[config.mk]
export PLATFORM = ihp-sg13g2
export DESIGN_NAME = axi_master_flat
export DESIGN_NICKNAME = d
export VERILOG_FILES = /design/src/rtl/axi_master_if.sv /design/src/rtl/axi_master.sv /design/src/flat_wrapper.sv
export SDC_FILE = /design/constraint.sdc
export NUM_CORES = 1
export LEC_CHECK = 0
export BUFFER_PORTS_ARGS = -buffer_cell sg13g2_buf_2
export CAP_MARGIN = 10
export CELL_PAD_IN_SITES_DETAIL_PLACEMENT = 1
export CELL_PAD_IN_SITES_GLOBAL_PLACEMENT = 1
export CORE_AREA = 18 18 135 196
export DETAILED_ROUTE_END_ITERATION = 8
export DIE_AREA = 0 0 153 214
export HOLD_SLACK_MARGIN = 0.06
export PLACE_DENSITY = 0.88
export SLEW_MARGIN = 20
export SYNTH_ARGS = -nofsm -noshare
export SYNTH_HDL_FRONTEND = slang
export SYNTH_SLANG_ARGS = --single-unit
[constraint.sdc]
create_clock -name clk -period 2.3 [get_ports clk]
set_input_delay 0.23 -clock clk [delete_from_list [all_inputs] [get_ports clk]]
set_output_delay 0.23 -clock clk [all_outputs]
set_load 0.05 [all_outputs]
[src/rtl/axi_master_if.sv]
// rtl/axi_master_if.sv - AXI4 bus bundle shared by initiator and target
//
// Purpose: one AXI4 link, split into per-channel modports so a block can take
// only the channels it actually drives or consumes.
// Parameters: ADDR_WIDTH, DATA_WIDTH, ID_WIDTH
// Modports:
//   aw_master/w_master/ar_master : drive address/data payload + valid, read ready
//   b_master/r_master            : read response payload + valid, drive ready
//   *_slave                      : mirror images of the above

interface axi4_if #(
    parameter int ADDR_WIDTH = 32,
    parameter int DATA_WIDTH = 32,
    parameter int ID_WIDTH   = 4
);
    // write address
    logic [ID_WIDTH-1:0]     awid;
    logic [ADDR_WIDTH-1:0]   awaddr;
    logic [7:0]              awlen;
    logic [2:0]              awsize;
    logic [1:0]              awburst;
    logic                    awlock;
    logic [3:0]              awcache;
    logic [2:0]              awprot;
    logic                    awvalid;
    logic                    awready;
    // write data
    logic [DATA_WIDTH-1:0]   wdata;
    logic [DATA_WIDTH/8-1:0] wstrb;
    logic                    wlast;
    logic                    wvalid;
    logic                    wready;
    // write response
    logic [ID_WIDTH-1:0]     bid;
    logic [1:0]              bresp;
    logic                    bvalid;
    logic                    bready;
    // read address
    logic [ID_WIDTH-1:0]     arid;
    logic [ADDR_WIDTH-1:0]   araddr;
    logic [7:0]              arlen;
    logic [2:0]              arsize;
    logic [1:0]              arburst;
    logic                    arlock;
    logic [3:0]              arcache;
    logic [2:0]              arprot;
    logic                    arvalid;
    logic                    arready;
    // read data
    logic [ID_WIDTH-1:0]     rid;
    logic [DATA_WIDTH-1:0]   rdata;
    logic [1:0]              rresp;
    logic                    rlast;
    logic                    rvalid;
    logic                    rready;

    modport aw_master (output awid, awaddr, awlen, awsize, awburst, awlock, awcache, awprot, awvalid,
                       input  awready);
    modport w_master  (output wdata, wstrb, wlast, wvalid, input wready);
    modport b_master  (input  bid, bresp, bvalid, output bready);
    modport ar_master (output arid, araddr, arlen, arsize, arburst, arlock, arcache, arprot, arvalid,
                       input  arready);
    modport r_master  (input  rid, rdata, rresp, rlast, rvalid, output rready);

    modport aw_slave  (input  awid, awaddr, awlen, awsize, awburst, awlock, awcache, awprot, awvalid,
                       output awready);
    modport w_slave   (input  wdata, wstrb, wlast, wvalid, output wready);
    modport b_slave   (output bid, bresp, bvalid, input bready);
    modport ar_slave  (input  arid, araddr, arlen, arsize, arburst, arlock, arcache, arprot, arvalid,
                       output arready);
    modport r_slave   (output rid, rdata, rresp, rlast, rvalid, input rready);
endinterface

[src/rtl/axi_master.sv]
// rtl/axi_master.sv - single-outstanding AXI4 INCR-burst initiator
//
// Purpose: turns a command stream (write/addr/len/id) plus a write-data stream
// into one AXI4 transaction at a time, passes read beats straight through and
// returns one completion per transaction on the response stream.
// Ports:
//   clk, reset            : clock, asynchronous active-low reset
//   cmd_*                 : command stream (valid/ready, write, addr, len, id)
//   wd_*                  : write-data beats in (valid/ready, data)
//   rd_*                  : read-data beats out (valid/ready, data, last)
//   rsp_*                 : completion out (valid/ready, write, resp, id)
//   aw_1/w_1/b_1/ar_1/r_1 : AXI4 channels, initiator side

module axi_master #(
    parameter int ADDR_WIDTH = 32,
    parameter int DATA_WIDTH = 32,
    parameter int ID_WIDTH   = 4
) (
    input  logic                  clk,
    input  logic                  reset,
    input  logic                  cmd_valid,
    output logic                  cmd_ready,
    input  logic                  cmd_write,
    input  logic [ADDR_WIDTH-1:0] cmd_addr,
    input  logic [7:0]            cmd_len,
    input  logic [ID_WIDTH-1:0]   cmd_id,
    input  logic                  wd_valid,
    output logic                  wd_ready,
    input  logic [DATA_WIDTH-1:0] wd_data,
    output logic                  rd_valid,
    input  logic                  rd_ready,
    output logic [DATA_WIDTH-1:0] rd_data,
    output logic                  rd_last,
    output logic                  rsp_valid,
    input  logic                  rsp_ready,
    output logic                  rsp_write,
    output logic [1:0]            rsp_resp,
    output logic [ID_WIDTH-1:0]   rsp_id,
    axi4_if.aw_master             aw_1,
    axi4_if.w_master              w_1,
    axi4_if.b_master              b_1,
    axi4_if.ar_master             ar_1,
    axi4_if.r_master              r_1
);
    localparam logic [2:0] AXSIZE     = 3'($clog2(DATA_WIDTH / 8));
    localparam logic [1:0] BURST_INCR = 2'b01;
    localparam logic [1:0] RESP_OKAY  = 2'b00;

    typedef enum logic [2:0] {IDLE, AW, W, B, AR, R, RSP} state_t;

    state_t                state, next_state;
    logic                  write_q;
    logic [ADDR_WIDTH-1:0] addr_q;
    logic [7:0]            len_q;
    logic [ID_WIDTH-1:0]   id_q;
    logic [7:0]            beat_cnt;
    logic [1:0]            resp_q;
    logic                  awvalid_q;
    logic                  arvalid_q;
    logic                  rsp_valid_q;

    logic                  cmd_hs;
    logic                  w_hs;
    logic                  r_hs;
    logic                  wlast_c;

    assign cmd_hs  = (state == IDLE) && cmd_valid;
    assign w_hs    = (state == W) && wd_valid && w_1.wready;
    assign r_hs    = (state == R) && r_1.rvalid && rd_ready;
    assign wlast_c = (beat_cnt == len_q);

    // Address channels: payload comes straight from the latched command, so it
    // is stable for as long as the registered valid is held.
    assign aw_1.awvalid = awvalid_q;
    assign aw_1.awid    = id_q;
    assign aw_1.awaddr  = addr_q;
    assign aw_1.awlen   = len_q;
    assign aw_1.awsize  = AXSIZE;
    assign aw_1.awburst = BURST_INCR;
    assign aw_1.awlock  = 1'b0;
    assign aw_1.awcache = 4'd0;
    assign aw_1.awprot  = 3'd0;

    assign ar_1.arvalid = arvalid_q;
    assign ar_1.arid    = id_q;
    assign ar_1.araddr  = addr_q;
    assign ar_1.arlen   = len_q;
    assign ar_1.arsize  = AXSIZE;
    assign ar_1.arburst = BURST_INCR;
    assign ar_1.arlock  = 1'b0;
    assign ar_1.arcache = 4'd0;
    assign ar_1.arprot  = 3'd0;

    assign w_1.wdata = wd_data;
    assign w_1.wstrb = '1;
    assign w_1.wlast = wlast_c;

    assign rd_data = r_1.rdata;
    assign rd_last = r_1.rlast;

    assign rsp_valid = rsp_valid_q;
    assign rsp_write = write_q;
    assign rsp_resp  = resp_q;
    assign rsp_id    = id_q;

    always_ff @(posedge clk or negedge reset) begin
        if (!reset) begin
            state       <= IDLE;
            write_q     <= 1'b0;
            addr_q      <= '0;
            len_q       <= '0;
            id_q        <= '0;
            beat_cnt    <= '0;
            resp_q      <= RESP_OKAY;
            awvalid_q   <= 1'b0;
            arvalid_q   <= 1'b0;
            rsp_valid_q <= 1'b0;
        end else begin
            state <= next_state;
            case (state)
                IDLE: begin
                    if (cmd_hs) begin
                        write_q   <= cmd_write;
                        addr_q    <= cmd_addr;
                        len_q     <= cmd_len;
                        id_q      <= cmd_id;
                        beat_cnt  <= '0;
                        resp_q    <= RESP_OKAY;
                        awvalid_q <= cmd_write;
                        arvalid_q <= !cmd_write;
                    end
                end
                AW: begin
                    if (aw_1.awready) awvalid_q <= 1'b0;
                end
                W: begin
                    if (w_hs) beat_cnt <= beat_cnt + 8'd1;
                end
                B: begin
                    if (b_1.bvalid) begin
                        resp_q      <= b_1.bresp;
                        rsp_valid_q <= 1'b1;
                    end
                end
                AR: begin
                    if (ar_1.arready) arvalid_q <= 1'b0;
                end
                R: begin
                    if (r_hs) begin
                        // Sticky: once an error is seen, later beats cannot mask it.
                        if (resp_q == RESP_OKAY) resp_q <= r_1.rresp;
                        if (r_1.rlast) rsp_valid_q <= 1'b1;
                    end
                end
                RSP: begin
                    if (rsp_ready) rsp_valid_q <= 1'b0;
                end
                default: ;
            endcase
        end
    end

    always_comb begin
        next_state   = state;
        cmd_ready    = 1'b0;
        wd_ready     = 1'b0;
        w_1.wvalid   = 1'b0;
        b_1.bready   = 1'b0;
        r_1.rready   = 1'b0;
        rd_valid     = 1'b0;
        case (state)
            IDLE: begin
                cmd_ready = 1'b1;
                if (cmd_valid) next_state = cmd_write ? AW : AR;
            end
            AW: begin
                if (aw_1.awready) next_state = W;
            end
            W: begin
                // Only reachable after the AW handshake, so W can never lead AW.
                w_1.wvalid = wd_valid;
                wd_ready   = w_1.wready;
                if (w_hs && wlast_c) next_state = B;
            end
            B: begin
                b_1.bready = 1'b1;
                if (b_1.bvalid) next_state = RSP;
            end
            AR: begin
                if (ar_1.arready) next_state = R;
            end
            R: begin
                r_1.rready = rd_ready;
                rd_valid   = r_1.rvalid;
                if (r_hs && r_1.rlast) next_state = RSP;
            end
            RSP: begin
                if (rsp_ready) next_state = IDLE;
            end
            default: next_state = IDLE;
        endcase
    end
endmodule

[src/flat_wrapper.sv]
// flat-port wrapper written by rule: the top's interface ports become plain ports
module axi_master_flat 
#(
    parameter int ADDR_WIDTH = 32,
    parameter int DATA_WIDTH = 32,
    parameter int ID_WIDTH   = 4
)
  (clk, reset, cmd_valid, cmd_ready, cmd_write, cmd_addr, cmd_len, cmd_id, wd_valid, wd_ready, wd_data, rd_valid, rd_ready, rd_data, rd_last, rsp_valid, rsp_ready, rsp_write, rsp_resp, rsp_id, aw_1_awid, aw_1_awaddr, aw_1_awlen, aw_1_awsize, aw_1_awburst, aw_1_awlock, aw_1_awcache, aw_1_awprot, aw_1_awvalid, aw_1_awready, w_1_wdata, w_1_wstrb, w_1_wlast, w_1_wvalid, w_1_wready, b_1_bid, b_1_bresp, b_1_bvalid, b_1_bready, ar_1_arid, ar_1_araddr, ar_1_arlen, ar_1_arsize, ar_1_arburst, ar_1_arlock, ar_1_arcache, ar_1_arprot, ar_1_arvalid, ar_1_arready, r_1_rid, r_1_rdata, r_1_rresp, r_1_rlast, r_1_rvalid, r_1_rready);
  axi4_if #(.ADDR_WIDTH(ADDR_WIDTH), .DATA_WIDTH(DATA_WIDTH), .ID_WIDTH(ID_WIDTH)) aw_1_i ();
  axi4_if #(.ADDR_WIDTH(ADDR_WIDTH), .DATA_WIDTH(DATA_WIDTH), .ID_WIDTH(ID_WIDTH)) w_1_i ();
  axi4_if #(.ADDR_WIDTH(ADDR_WIDTH), .DATA_WIDTH(DATA_WIDTH), .ID_WIDTH(ID_WIDTH)) b_1_i ();
  axi4_if #(.ADDR_WIDTH(ADDR_WIDTH), .DATA_WIDTH(DATA_WIDTH), .ID_WIDTH(ID_WIDTH)) ar_1_i ();
  axi4_if #(.ADDR_WIDTH(ADDR_WIDTH), .DATA_WIDTH(DATA_WIDTH), .ID_WIDTH(ID_WIDTH)) r_1_i ();
  input  logic clk;
  input  logic reset;
  input  logic cmd_valid;
  output logic cmd_ready;
  input  logic cmd_write;
  input  logic [ADDR_WIDTH-1:0] cmd_addr;
  input  logic [7:0] cmd_len;
  input  logic [ID_WIDTH-1:0] cmd_id;
  input  logic wd_valid;
  output logic wd_ready;
  input  logic [DATA_WIDTH-1:0] wd_data;
  output logic rd_valid;
  input  logic rd_ready;
  output logic [DATA_WIDTH-1:0] rd_data;
  output logic rd_last;
  output logic rsp_valid;
  input  logic rsp_ready;
  output logic rsp_write;
  output logic [1:0] rsp_resp;
  output logic [ID_WIDTH-1:0] rsp_id;
  output wire logic [$bits(aw_1_i.awid)-1:0] aw_1_awid;
  output wire logic [$bits(aw_1_i.awaddr)-1:0] aw_1_awaddr;
  output wire logic [$bits(aw_1_i.awlen)-1:0] aw_1_awlen;
  output wire logic [$bits(aw_1_i.awsize)-1:0] aw_1_awsize;
  output wire logic [$bits(aw_1_i.awburst)-1:0] aw_1_awburst;
  output wire logic [$bits(aw_1_i.awlock)-1:0] aw_1_awlock;
  output wire logic [$bits(aw_1_i.awcache)-1:0] aw_1_awcache;
  output wire logic [$bits(aw_1_i.awprot)-1:0] aw_1_awprot;
  output wire logic [$bits(aw_1_i.awvalid)-1:0] aw_1_awvalid;
  input wire logic [$bits(aw_1_i.awready)-1:0] aw_1_awready;
  output wire logic [$bits(w_1_i.wdata)-1:0] w_1_wdata;
  output wire logic [$bits(w_1_i.wstrb)-1:0] w_1_wstrb;
  output wire logic [$bits(w_1_i.wlast)-1:0] w_1_wlast;
  output wire logic [$bits(w_1_i.wvalid)-1:0] w_1_wvalid;
  input wire logic [$bits(w_1_i.wready)-1:0] w_1_wready;
  input wire logic [$bits(b_1_i.bid)-1:0] b_1_bid;
  input wire logic [$bits(b_1_i.bresp)-1:0] b_1_bresp;
  input wire logic [$bits(b_1_i.bvalid)-1:0] b_1_bvalid;
  output wire logic [$bits(b_1_i.bready)-1:0] b_1_bready;
  output wire logic [$bits(ar_1_i.arid)-1:0] ar_1_arid;
  output wire logic [$bits(ar_1_i.araddr)-1:0] ar_1_araddr;
  output wire logic [$bits(ar_1_i.arlen)-1:0] ar_1_arlen;
  output wire logic [$bits(ar_1_i.arsize)-1:0] ar_1_arsize;
  output wire logic [$bits(ar_1_i.arburst)-1:0] ar_1_arburst;
  output wire logic [$bits(ar_1_i.arlock)-1:0] ar_1_arlock;
  output wire logic [$bits(ar_1_i.arcache)-1:0] ar_1_arcache;
  output wire logic [$bits(ar_1_i.arprot)-1:0] ar_1_arprot;
  output wire logic [$bits(ar_1_i.arvalid)-1:0] ar_1_arvalid;
  input wire logic [$bits(ar_1_i.arready)-1:0] ar_1_arready;
  input wire logic [$bits(r_1_i.rid)-1:0] r_1_rid;
  input wire logic [$bits(r_1_i.rdata)-1:0] r_1_rdata;
  input wire logic [$bits(r_1_i.rresp)-1:0] r_1_rresp;
  input wire logic [$bits(r_1_i.rlast)-1:0] r_1_rlast;
  input wire logic [$bits(r_1_i.rvalid)-1:0] r_1_rvalid;
  output wire logic [$bits(r_1_i.rready)-1:0] r_1_rready;
  assign aw_1_awid = aw_1_i.awid;
  assign aw_1_awaddr = aw_1_i.awaddr;
  assign aw_1_awlen = aw_1_i.awlen;
  assign aw_1_awsize = aw_1_i.awsize;
  assign aw_1_awburst = aw_1_i.awburst;
  assign aw_1_awlock = aw_1_i.awlock;
  assign aw_1_awcache = aw_1_i.awcache;
  assign aw_1_awprot = aw_1_i.awprot;
  assign aw_1_awvalid = aw_1_i.awvalid;
  assign aw_1_i.awready = aw_1_awready;
  assign w_1_wdata = w_1_i.wdata;
  assign w_1_wstrb = w_1_i.wstrb;
  assign w_1_wlast = w_1_i.wlast;
  assign w_1_wvalid = w_1_i.wvalid;
  assign w_1_i.wready = w_1_wready;
  assign b_1_i.bid = b_1_bid;
  assign b_1_i.bresp = b_1_bresp;
  assign b_1_i.bvalid = b_1_bvalid;
  assign b_1_bready = b_1_i.bready;
  assign ar_1_arid = ar_1_i.arid;
  assign ar_1_araddr = ar_1_i.araddr;
  assign ar_1_arlen = ar_1_i.arlen;
  assign ar_1_arsize = ar_1_i.arsize;
  assign ar_1_arburst = ar_1_i.arburst;
  assign ar_1_arlock = ar_1_i.arlock;
  assign ar_1_arcache = ar_1_i.arcache;
  assign ar_1_arprot = ar_1_i.arprot;
  assign ar_1_arvalid = ar_1_i.arvalid;
  assign ar_1_i.arready = ar_1_arready;
  assign r_1_i.rid = r_1_rid;
  assign r_1_i.rdata = r_1_rdata;
  assign r_1_i.rresp = r_1_rresp;
  assign r_1_i.rlast = r_1_rlast;
  assign r_1_i.rvalid = r_1_rvalid;
  assign r_1_rready = r_1_i.rready;
  axi_master #(.ADDR_WIDTH(ADDR_WIDTH), .DATA_WIDTH(DATA_WIDTH), .ID_WIDTH(ID_WIDTH)) u_core (.clk(clk), .reset(reset), .cmd_valid(cmd_valid), .cmd_ready(cmd_ready), .cmd_write(cmd_write), .cmd_addr(cmd_addr), .cmd_len(cmd_len), .cmd_id(cmd_id), .wd_valid(wd_valid), .wd_ready(wd_ready), .wd_data(wd_data), .rd_valid(rd_valid), .rd_ready(rd_ready), .rd_data(rd_data), .rd_last(rd_last), .rsp_valid(rsp_valid), .rsp_ready(rsp_ready), .rsp_write(rsp_write), .rsp_resp(rsp_resp), .rsp_id(rsp_id), .aw_1(aw_1_i), .w_1(w_1_i), .b_1(b_1_i), .ar_1(ar_1_i), .r_1(r_1_i));
endmodule
==> flow_summary.yaml, run 1 <==
floorplan:
  nWellTaps: 0
  core_area_mm2: 0.0203
  rows: 46
  die_area_mm2: 0.0327
  initial_core_util: 0.299
  die_w_um: 153
  ios: 333
  dieHeight_um: 214
logic_synthesis:
  synthTopCellsByCount: "148 x buf_1, 61 x dfrbpq_1, 47 x mux2_1, 20 x nand3_1, 16 x o21ai_1"
  seq_area_frac_synth: 0.494
  ys_ff_latch: 61
  yosys_warnings: 1
  syn-cell-area_mm2: 0.00605
  synthMostInstantiatedCell: "buf_1"
  synth_cell_types: 28
  synth_top_area_cell: "dfrbpq_1"
  synth_top_area_frac: 0.494
  synthCells: 375
  avgSynthCellArea_um2: 16.1
  ys.flop_type: "dfrbpq_1"
  synth_area_leaders: "dfrbpq_1 49%, buf_1 18%, mux2_1 14%"
layout:
  diodes: 0
  drive_gt1_frac: 0.407
  nNetsFinal: 589
  fillers: 1425
  syn_to_final_growth_pct: 24.6
  multi_input_area_mm2: 0.00186
  seq_area_mm2: 0.00299
  design_area_mm2: 0.00754
grt:
  grt_max_degree: 17
  antenna_found_initial: 0
  grt-ovfl-total: 0
  grt_pass1_vias: 2750
  grt_first_pass_wirelength_um: 22700
  groute.usage.overall: 0.0648
drt:
  drtAntennaViolNets: 0
  drt-metal2-wl_um: 9190
  drc_errors: 0
  vias_per_cell: 5.64
  avgRoutedWirePerCell_um: 34.2
  firstDrtPassIters: 4
  metal4_wirelength_um: 207
  wirelength_um: 15600
  via_count: 2578
  drt_iter0_drc: 133
  metal3_length_um: 6250
sta:
  worstMarginPinSlew_ns: 0.394
  slew_viol_final: 0
  period_share: 0.651
  drv_fanout: 1
  setup_tns_ns: 0
  slew_headroom: 0.843
  period_needed_ns: 1.50
  skew_ns: 0.00522
  hold_violations: 0
  rsz0062_at_grt: "no"
  setup_viol: 0
  max_freq_mhz: 668
  fin_hold_ws_ns: 0.121
worst_setup_path:
  startpoint: "u_core.state[1]$_DFFE_PN0P_"
  r2r-start: "u_core.state[0]$_DFFE_PN0P_"
  path_class: "reg2out"
  worstReg2RegEnd: "u_core.ar_1.araddr[15]$_DFFE_PN0P_"
  r2r_slack_ns: 0.99
  r2r_cells: 5
  cp.required_ns: 2.07
  cp-start-kind: "register"
  critPathCapture: "b_1_bready"
  critPathCaptureType: "primary output"
  arrival_ns: 1.27
  cp_max_fo: 8
min_path:
  worstHoldPathCells: 2
  hold_class: "in2reg"
clock_tree:
  cts-root-buf: "buf_8"
  clock_latency_ns: 0.29
  cts_resized: 0
  path_clk_slew_ns: 0.03
  cts_num_sinks: 61
  post-cts-setup-buffers: 0
  clockBufferDepth: 2
  htreeDepth: 4
  cts_tree: "built"
  cts_inserted_buffers: 17
  ctsHoldBuffers: 0
power_and_ir_drop:
  vdd_drop_max_mv: 6.38
  p_leak_uw: 0.810
  power_density_mw_per_mm2: 925
  power_uw: 6980
placement:
  placed_area_mm2: 0.00678
  place_congestion: 0.574
  port-buffer-count: 166
  hpwl_um: 13100
run_status:
  violations: "max-fanout violations"
  status: "finished, violations left"
flow_run:
  drv_cap: 0
[cell type report]
class / instances / area share
inverters: 8 / 0.00577
tie cells: 30 / 0.0289
flip-flops and latches: 61 / 0.396
clock buffers: 17 / 0.0994
multi-input cells: 150 / 0.246
repair buffers: 188 / 0.221
clock inverters: 3 / 0.00217
[registers in the layout, indices dropped and copies added, names as in the netlist]
signal and count:
u_core.ar_1.arvalid 1, u_core.ar_1.araddr 32, u_core.rsp_write 1, u_core.ar_1.arlen 8, u_core.ar_1.arid 4, u_core.rsp_resp 2
u_core.aw_1.awvalid 1, u_core.beat_cnt 8, u_core.rsp_valid 1, u_core.state 3
[layout by cell type (no fill, tap or decap), drive strengths merged]
master / n
buf: 205
dfrbpq: 61
mux2: 47
tielo: 22
nand3: 20
o21ai: 16
and2: 11
inv: 11
xnor2: 9
nand2: 8
a21oi: 8
tiehi: 8
nor2: 5
or2: 4
nand4: 4
a22oi: 4
nor4: 3
nor3: 3
nor2b: 2
nand3b: 1
or4: 1
nand2b: 1
a21o: 1
a221oi: 1
and3: 1
[kinds of logic (layout without fill, tap and decap cells)]
logic type	after synthesis	after routing	synth area share
buffers and inverters	162	216	0.197
and+or+nand+nor	64	64	0.0968
DFF	61	61	0.494
muxes	47	47	0.141
AOI/OAI and AO/OA	30	30	0.0476
xor gates and xnor gates	9	9	0.0216
other	2	30	0.00240
[report_power, final]
group | switching [uW] | internal [uW]
clock network | 387 | 1040
registers | 321 | 2170
logic | 2130 | 931
[metal layers]
| metal | GRT usage | up-vias | part of all wire |
|---|---|---|---|
| Metal1 | - | 1293 | - |
| Metal2 | 0.180 | 1221 | 0.59 |
| Metal3 | 0.0886 | 64 | 0.40 |
| Metal4 | 0.00312 | 0 | 0.013 |
| Metal5 | 0 | - | 0 |
[per-stage QoR]
| stage | worst slack (ns) | util | cells |
|---|---|---|---|
| floorplan | 1.10 | - | 403 |
| global placement | 0.986 | 0.334 | 437 |
| detailed placement | 0.958 | 0.334 | 437 |
| CTS | 0.783 | 0.372 | 457 |
| global route | 0.685 | 0.372 | 457 |
| finish | 0.803 | 0.372 | 457 |
[worst min path at each step]
stage                                         end                            start
6_report          u_core.ar_1.arvalid$_DFFE_PN0P_                        cmd_write
3_5_place_dp      u_core.ar_1.arvalid$_DFFE_PN0P_  u_core.ar_1.arvalid$_DFFE_PN0P_
3_3_place_gp      u_core.ar_1.arvalid$_DFFE_PN0P_  u_core.ar_1.arvalid$_DFFE_PN0P_
4_1_cts        u_core.ar_1.araddr[26]$_DFFE_PN0P_                            reset
2_1_floorplan      u_core.beat_cnt[7]$_DFFE_PN0P_   u_core.beat_cnt[7]$_DFFE_PN0P_
5_1_grt        u_core.ar_1.araddr[26]$_DFFE_PN0P_                            reset
[worst max-delay path, stage by stage, from the launching register on]
cell and delay [ns]:
dfrbpq_1 0.25, nor2b_1 0.20, buf_1 0.21, and2_1 0.16, buf_2 0.16
Note: power is estimated with default switching activity, not from simulation.
==> run 2: changes to the inputs <==
- ABC_AREA: default -> 1
- CORE_AREA: 18 18 135 196 -> 18 18 139 202
- DIE_AREA: 0 0 153 214 -> 0 0 157 220
- PLACE_DENSITY: 0.88 -> 0.83
- clock period: 2.3 -> 1.5 ns (I/O delays scaled with it)
==> run 2 against run 1 <==
The run still ends with max-fanout violations unresolved. Sequential share of layout area decreased by 3.8 points. Critical path depth increased by 3. Synthesized cell count increased by 0.53%. Power increased by 55%. Die area increased by 5.5%. Global-route usage about the same. Synthesized area decreased by 0.81%. Critical endpoint is now u_core.ar_1.araddr[10]$_DFFE_PN0P_. Largest cell class unchanged.
==> flow_summary.yaml, run 2 <==
logic_synthesis:
  yosys_warnings: 1
  synth_area_leaders: "dfrbpq_1 50%, buf_1 17%, mux2_1 13%"
  synthTopCellsByCount: "143 x buf_1, 61 x dfrbpq_1, 44 x mux2_1, 22 x nand2_1, 14 x o21ai_1"
  synth_top_area_frac: 0.498
  syn-cell-area_mm2: 0.00601
  synthCells: 377
  ys_ff_latch: 61
  avgSynthCellArea_um2: 15.9
  synth_cell_types: 29
  ys.flop_type: "dfrbpq_1"
  seq_area_frac_synth: 0.498
  synth_top_area_cell: "dfrbpq_1"
  synthMostInstantiatedCell: "buf_1"
layout:
  syn_to_final_growth_pct: 39.1
  diodes: 0
  nNetsFinal: 645
  drive_gt1_frac: 0.396
  largest_reg_flops: 32
  layout_common_cells: "167 x buf_2, 61 x dfrbpq_1, 44 x mux2_1, 44 x dlygate4sd3_1"
  layout.cells.non_filler: 513
  layout_commonest_cell: "buf_2"
  fillers: 1520
min_path:
  min_from: "cmd_write"
  min_to: "u_core.aw_1.awvalid$_DFFE_PN0P_"
  worstHoldPathCells: 3
  hold_class: "in2reg"
grt:
  grt_pass1_vias: 2937
  grt_max_degree: 17
  antenna_found_initial: 0
  grt_first_pass_wirelength_um: 24200
  grt-ovfl-total: 0
  groute.usage.overall: 0.0650
sta:
  max_freq_mhz: 738
  setup_viol: 0
  hold_violations: 0
  worstMarginPinSlew_ns: 0.304
  slew_headroom: 0.879
  fin_hold_ws_ns: 0.0861
  skew_ns: 0.00470
  period_share: 0.904
  drv_fanout: 1
  period_needed_ns: 1.36
  slew_viol_final: 0
  rsz0062_at_grt: "no"
  setup_tns_ns: 0
clock_tree:
  path_clk_slew_ns: 0.03
  cts_num_sinks: 61
  cts_resized: 0
  cts_tree: "built"
  cts-root-buf: "buf_8"
  clock_latency_ns: 0.29
  clockBufferDepth: 2
  cts_inserted_buffers: 17
  htreeDepth: 4
worst_setup_path:
  r2r_cells: 7
  cp_max_fo: 7
  startpoint: "u_core.state[1]$_DFFE_PN0P_"
  arrival_ns: 1.52
  max_stage_delay_ns: 0.27
  worstReg2RegEnd: "u_core.ar_1.araddr[10]$_DFFE_PN0P_"
  crit_buf_inv: 3
  path_class: "reg2reg"
  cp_slowest_cell: "nand2_1"
  cp-start-kind: "register"
  cp.required_ns: 1.67
  critPathCaptureType: "register"
  r2r_slack_ns: 0.14
  r2r-start: "u_core.state[1]$_DFFE_PN0P_"
  path_delay_family: "simple AND/OR/NAND/NOR gates"
  cp_cell_sequence: "nor2_2 > nand2_2 > inv_2 > nand2_1 > buf_8 > buf_1 > mux2_1"
drt:
  avgRoutedWirePerCell_um: 33.1
  drc_errors: 0
  drtAntennaViolNets: 0
  vias_per_cell: 5.24
  drt_iter0_drc: 92
  firstDrtPassIters: 4
  wirelength_um: 17000
  via_count: 2689
placement:
  place_congestion: 0.524
  dp.cells: 449
  hpwl_um: 12600
  port-buffer-count: 166
power_and_ir_drop:
  power_density_mw_per_mm2: 1290
  vdd_drop_max_mv: 10.7
  p_leak_uw: 0.872
run_status:
  status: "finished, violations left"
  violations: "max-fanout violations"
floorplan:
  initial_core_util: 0.275
  core_area_mm2: 0.0219
  nWellTaps: 0
  ios: 333
  die_w_um: 157
  dieHeight_um: 220
  rows: 48
  die_area_mm2: 0.0345
flow_run:
  drv_cap: 0
-- run 2: cell count changes after synthesis, sizes merged, moves of 3 or more --
cell / delta
nor2: +10
buf: -6
or2: -4
and2: -10
inv: +10
mux2: -3
nand3: -11
nand2: +18
-- run 2: worst register-to-register path: stages, from the launching register on --
cell and delay, ns:
dfrbpq_1 0.22, nor2_2 0.13, nand2_2 0.09, inv_2 0.07
nand2_1 0.27, buf_8 0.17, buf_1 0.11, mux2_1 0.17
-- run 2: worst max path at each step --
stage | to | slack [ns] | depth (start not counted)
after floorplan | u_core.rsp_resp[0]$_DFFE_PN0P_ | 0.36 | 6
after global placement | u_core.ar_1.araddr[21]$_DFFE_PN0P_ | 0.22 | 7
after detailed placement | u_core.ar_1.araddr[8]$_DFFE_PN0P_ | 0.17 | 7
after CTS | u_core.beat_cnt[3]$_DFFE_PN0P_ | 0.16 | 8
after global routing | u_core.beat_cnt[3]$_DFFE_PN0P_ | 0.05 | 8
final | u_core.ar_1.araddr[10]$_DFFE_PN0P_ | 0.14 | 7
-- run 2: through the flow --
stage	setup WS [ns]	cell area [um2]	total power [uW]	utilization
5_1_grt	0.0471	8350	11200	0.382
3_5_place_dp	0.173	6870	8500	0.314
2_1_floorplan	0.362	6210	7370	-
4_1_cts	0.158	8350	10800	0.382
3_3_place_gp	0.216	6870	8400	0.314
6_report	0.145	8350	10800	0.382
-- run 2: logic make-up (layout without fill, tap and decap cells) --
group	after synthesis	count (layout)	share of synthesized area
other	2	30	0.00242
buffers and inverters	166	274	0.204
AOI/OAI and AO/OA	28	28	0.0444
muxes	44	44	0.133
and+or+nand+nor	68	68	0.0994
xor gates and xnor gates	8	8	0.0193
DFF	61	61	0.498
-- run 2: what timing repair did --
item                                    in CTS  in global routing
endpoints found under the hold margin       44                  0
endpoints found under the setup margin       0                  0
hold buffers                                44                  0
setup buffers                                0                  0
-- run 2: metal layers --
metal,global-route usage,vias up,share of wire,wire length (um)
Metal2,0.177,1256,0.58,9830
Metal4,0.00208,0,0.011,190
Metal1,-,1379,-,-
Metal3,0.0901,54,0.41,6960
Metal5,0,-,0,0
-- run 2: area by class of cell --
cell class,count,area (um2),area share
clock buffer,17,749,0.0897
clock inverter,3,16.3,0.00196
inverter,18,114,0.0137
multi-input combinational,148,1780,0.213
sequential,61,2990,0.358
tie,30,218,0.0261
timing repair buffer,236,2490,0.298
-- run 2: where the power goes --
part | switching, uW | internal [uW] | total, uW
Combinational | 3370 | 1530 | 4900
Clock | 596 | 1600 | 2190
Sequential | 459 | 3240 | 3700
Total | 4420 | 6370 | 10800
==> run 3: changes to the inputs <==
- clock period: 1.5 -> 1.44 ns (I/O delays scaled with it)
==> run 3 against run 2 <==
The run still ends with max-fanout violations unresolved. Clock skew is 0.0010 ns lower. Clock-buffer cell count unchanged. Clock power grew 5%. Cell count unchanged. Combinational power rose by 4%. Sequential power rose by 4%. Sequential share of layout area grew 0.15 points.
==> flow_summary.yaml, run 3 (synthesis gave the netlist of run 2 again) <==
run_status:
  status: "finished, violations left"
  violations: "max-fanout violations"
worst_setup_path:
  cp_max_fo: 6
  cp-start-kind: "register"
  crit_buf_inv: 3
  path_class: "reg2reg"
  r2r_cells: 7
  cp.required_ns: 1.61
  critPathCaptureType: "register"
  path_delay_family: "simple AND/OR/NAND/NOR gates"
  cp_slowest_cell: "dfrbpq_1"
  startpoint: "u_core.state[0]$_DFFE_PN0P_"
  cp_cell_sequence: "nor2_2 > nand2_2 > inv_2 > nand2_1 > buf_4 > buf_1 > mux2_1"
  critical_path_cell_count: 7
  r2r_slack_ns: 0.14
  r2r-start: "u_core.state[0]$_DFFE_PN0P_"
  max_stage_delay_ns: 0.22
  worstReg2RegEnd: "u_core.ar_1.araddr[3]$_DFFE_PN0P_"
  critPathCapture: "u_core.ar_1.araddr[3]$_DFFE_PN0P_"
  arrival_ns: 1.47
grt:
  grt_max_degree: 17
  grt-ovfl-total: 0
  antenna_found_initial: 0
  grt-busiest-layer: "Metal2"
  grt_first_pass_wirelength_um: 24200
  grt_util_metal4: 0.00415
  use_metal3: 0.0876
  groute.usage.overall: 0.0656
  grt_pass1_vias: 2966
  grtUsagemetal2: 0.181
clock_tree:
  htreeDepth: 4
  cts_num_sinks: 61
  clockBufferDepth: 2
  cts_resized: 0
  cts-root-buf: "buf_8"
  cts_tree: "built"
  path_clk_slew_ns: 0.03
  clock_latency_ns: 0.29
  cts_inserted_buffers: 17
placement:
  port-buffer-count: 166
  place_congestion: 0.525
  hpwl_um: 12700
floorplan:
  dieHeight_um: 220
  core_area_mm2: 0.0219
  die_area_mm2: 0.0345
  rows: 48
  ios: 333
  die_w_um: 157
  nWellTaps: 0
  initial_core_util: 0.275
drt:
  avgRoutedWirePerCell_um: 33.1
  drt_iter0_drc: 135
  drtAntennaViolNets: 0
  drc_errors: 0
  wirelength_um: 17000
  vias_per_cell: 5.32
  firstDrtPassIters: 4
  via_count: 2727
layout:
  layout_commonest_cell: "buf_2"
  largest_reg_flops: 32
  finish.utilization: 0.380
  drive_gt1_frac: 0.400
  layout_common_cells: "171 x buf_2, 61 x dfrbpq_1, 45 x dlygate4sd3_1"
  nNetsFinal: 645
  syn_to_final_growth_pct: 38.5
  diodes: 0
sta:
  worstMarginPinSlew_ns: 0.240
  max_freq_mhz: 770
  skew_ns: 0.00369
  period_share: 0.902
  drv_fanout: 1
  setup_tns_ns: 0
  hold_violations: 0
  slew_viol_final: 0
  slew_headroom: 0.904
  setup_viol: 0
  rsz0062_at_grt: "no"
  period_needed_ns: 1.30
flow_run:
  drv_cap: 0
min_path:
  hold_class: "in2async"
power_and_ir_drop:
  power_density_mw_per_mm2: 1350
  power_uw: 11200
  vdd_drop_max_mv: 25.3
  p_leak_uw: 0.869
==> run 3: cell count changes in the layout (fill, tap and decap cells not counted) <==
| cell | delta |
|---|---|
| buf_2 | +4 |
| dlygate4sd3_1 | +1 |
| buf_8 | -4 |
| buf_4 | +2 |
| buf_1 | -3 |
==> run 3: cell type report <==
type                    count  area (um2)
clock buffers              17         749
clock inverters             3        16.3
fillers                  1534       13500
inverters                  18         114
multi-input cells         148        1780
flip-flops and latches     61        2990
tie cells                  30         218
repair buffers            236        2450
==> run 3: stage by stage <==
stage	instances	setup WS (ns)	area, um2	hold slack (ns)
final	513	0.142	8320	0.0832
after global routing	513	0.0246	8320	0.0601
after CTS	511	0.0916	8300	0.0715
after detailed placement	446	0.141	6800	0.288
after global placement	446	0.187	6800	0.283
after floorplan	405	0.302	6210	0.225
==> run 3: worst min path at each step <==
stage          cells after the start                    startpoint                                  to
3_3_place_gp                       2  u_core.rsp_valid$_DFFE_PN0P_        u_core.rsp_valid$_DFFE_PN0P_
6_report                           1                         reset   u_core.ar_1.araddr[9]$_DFFE_PN0P_
4_1_cts                            1                         reset  u_core.ar_1.araddr[12]$_DFFE_PN0P_
2_1_floorplan                      1                     cmd_valid      u_core.beat_cnt[1]$_DFFE_PN0P_
5_1_grt                            1                         reset  u_core.ar_1.araddr[11]$_DFFE_PN0P_
3_5_place_dp                       0                  r_1_rdata[0]                          rd_data[0]
==> run 3: repair_timing <==
item,CTS,global route
endpoints found under the setup margin,0,1
hold buffers,45,0
hold endpoints to repair,45,0
setup buffers,0,2
==> run 3: per-layer routing <==
| layer | wire length, um | share of wire |
|---|---|---|
| Metal3 | 6890 | 0.41 |
| Metal5 | 0 | 0 |
| Metal4 | 259 | 0.015 |
| Metal2 | 9840 | 0.58 |
==> run 3: power by group <==
| group | switching (uW) | total [uW] | internal [uW] |
|---|---|---|---|
| clock network | 631 | 2300 | 1660 |
| registers | 468 | 3840 | 3380 |
| logic | 3530 | 5080 | 1550 |
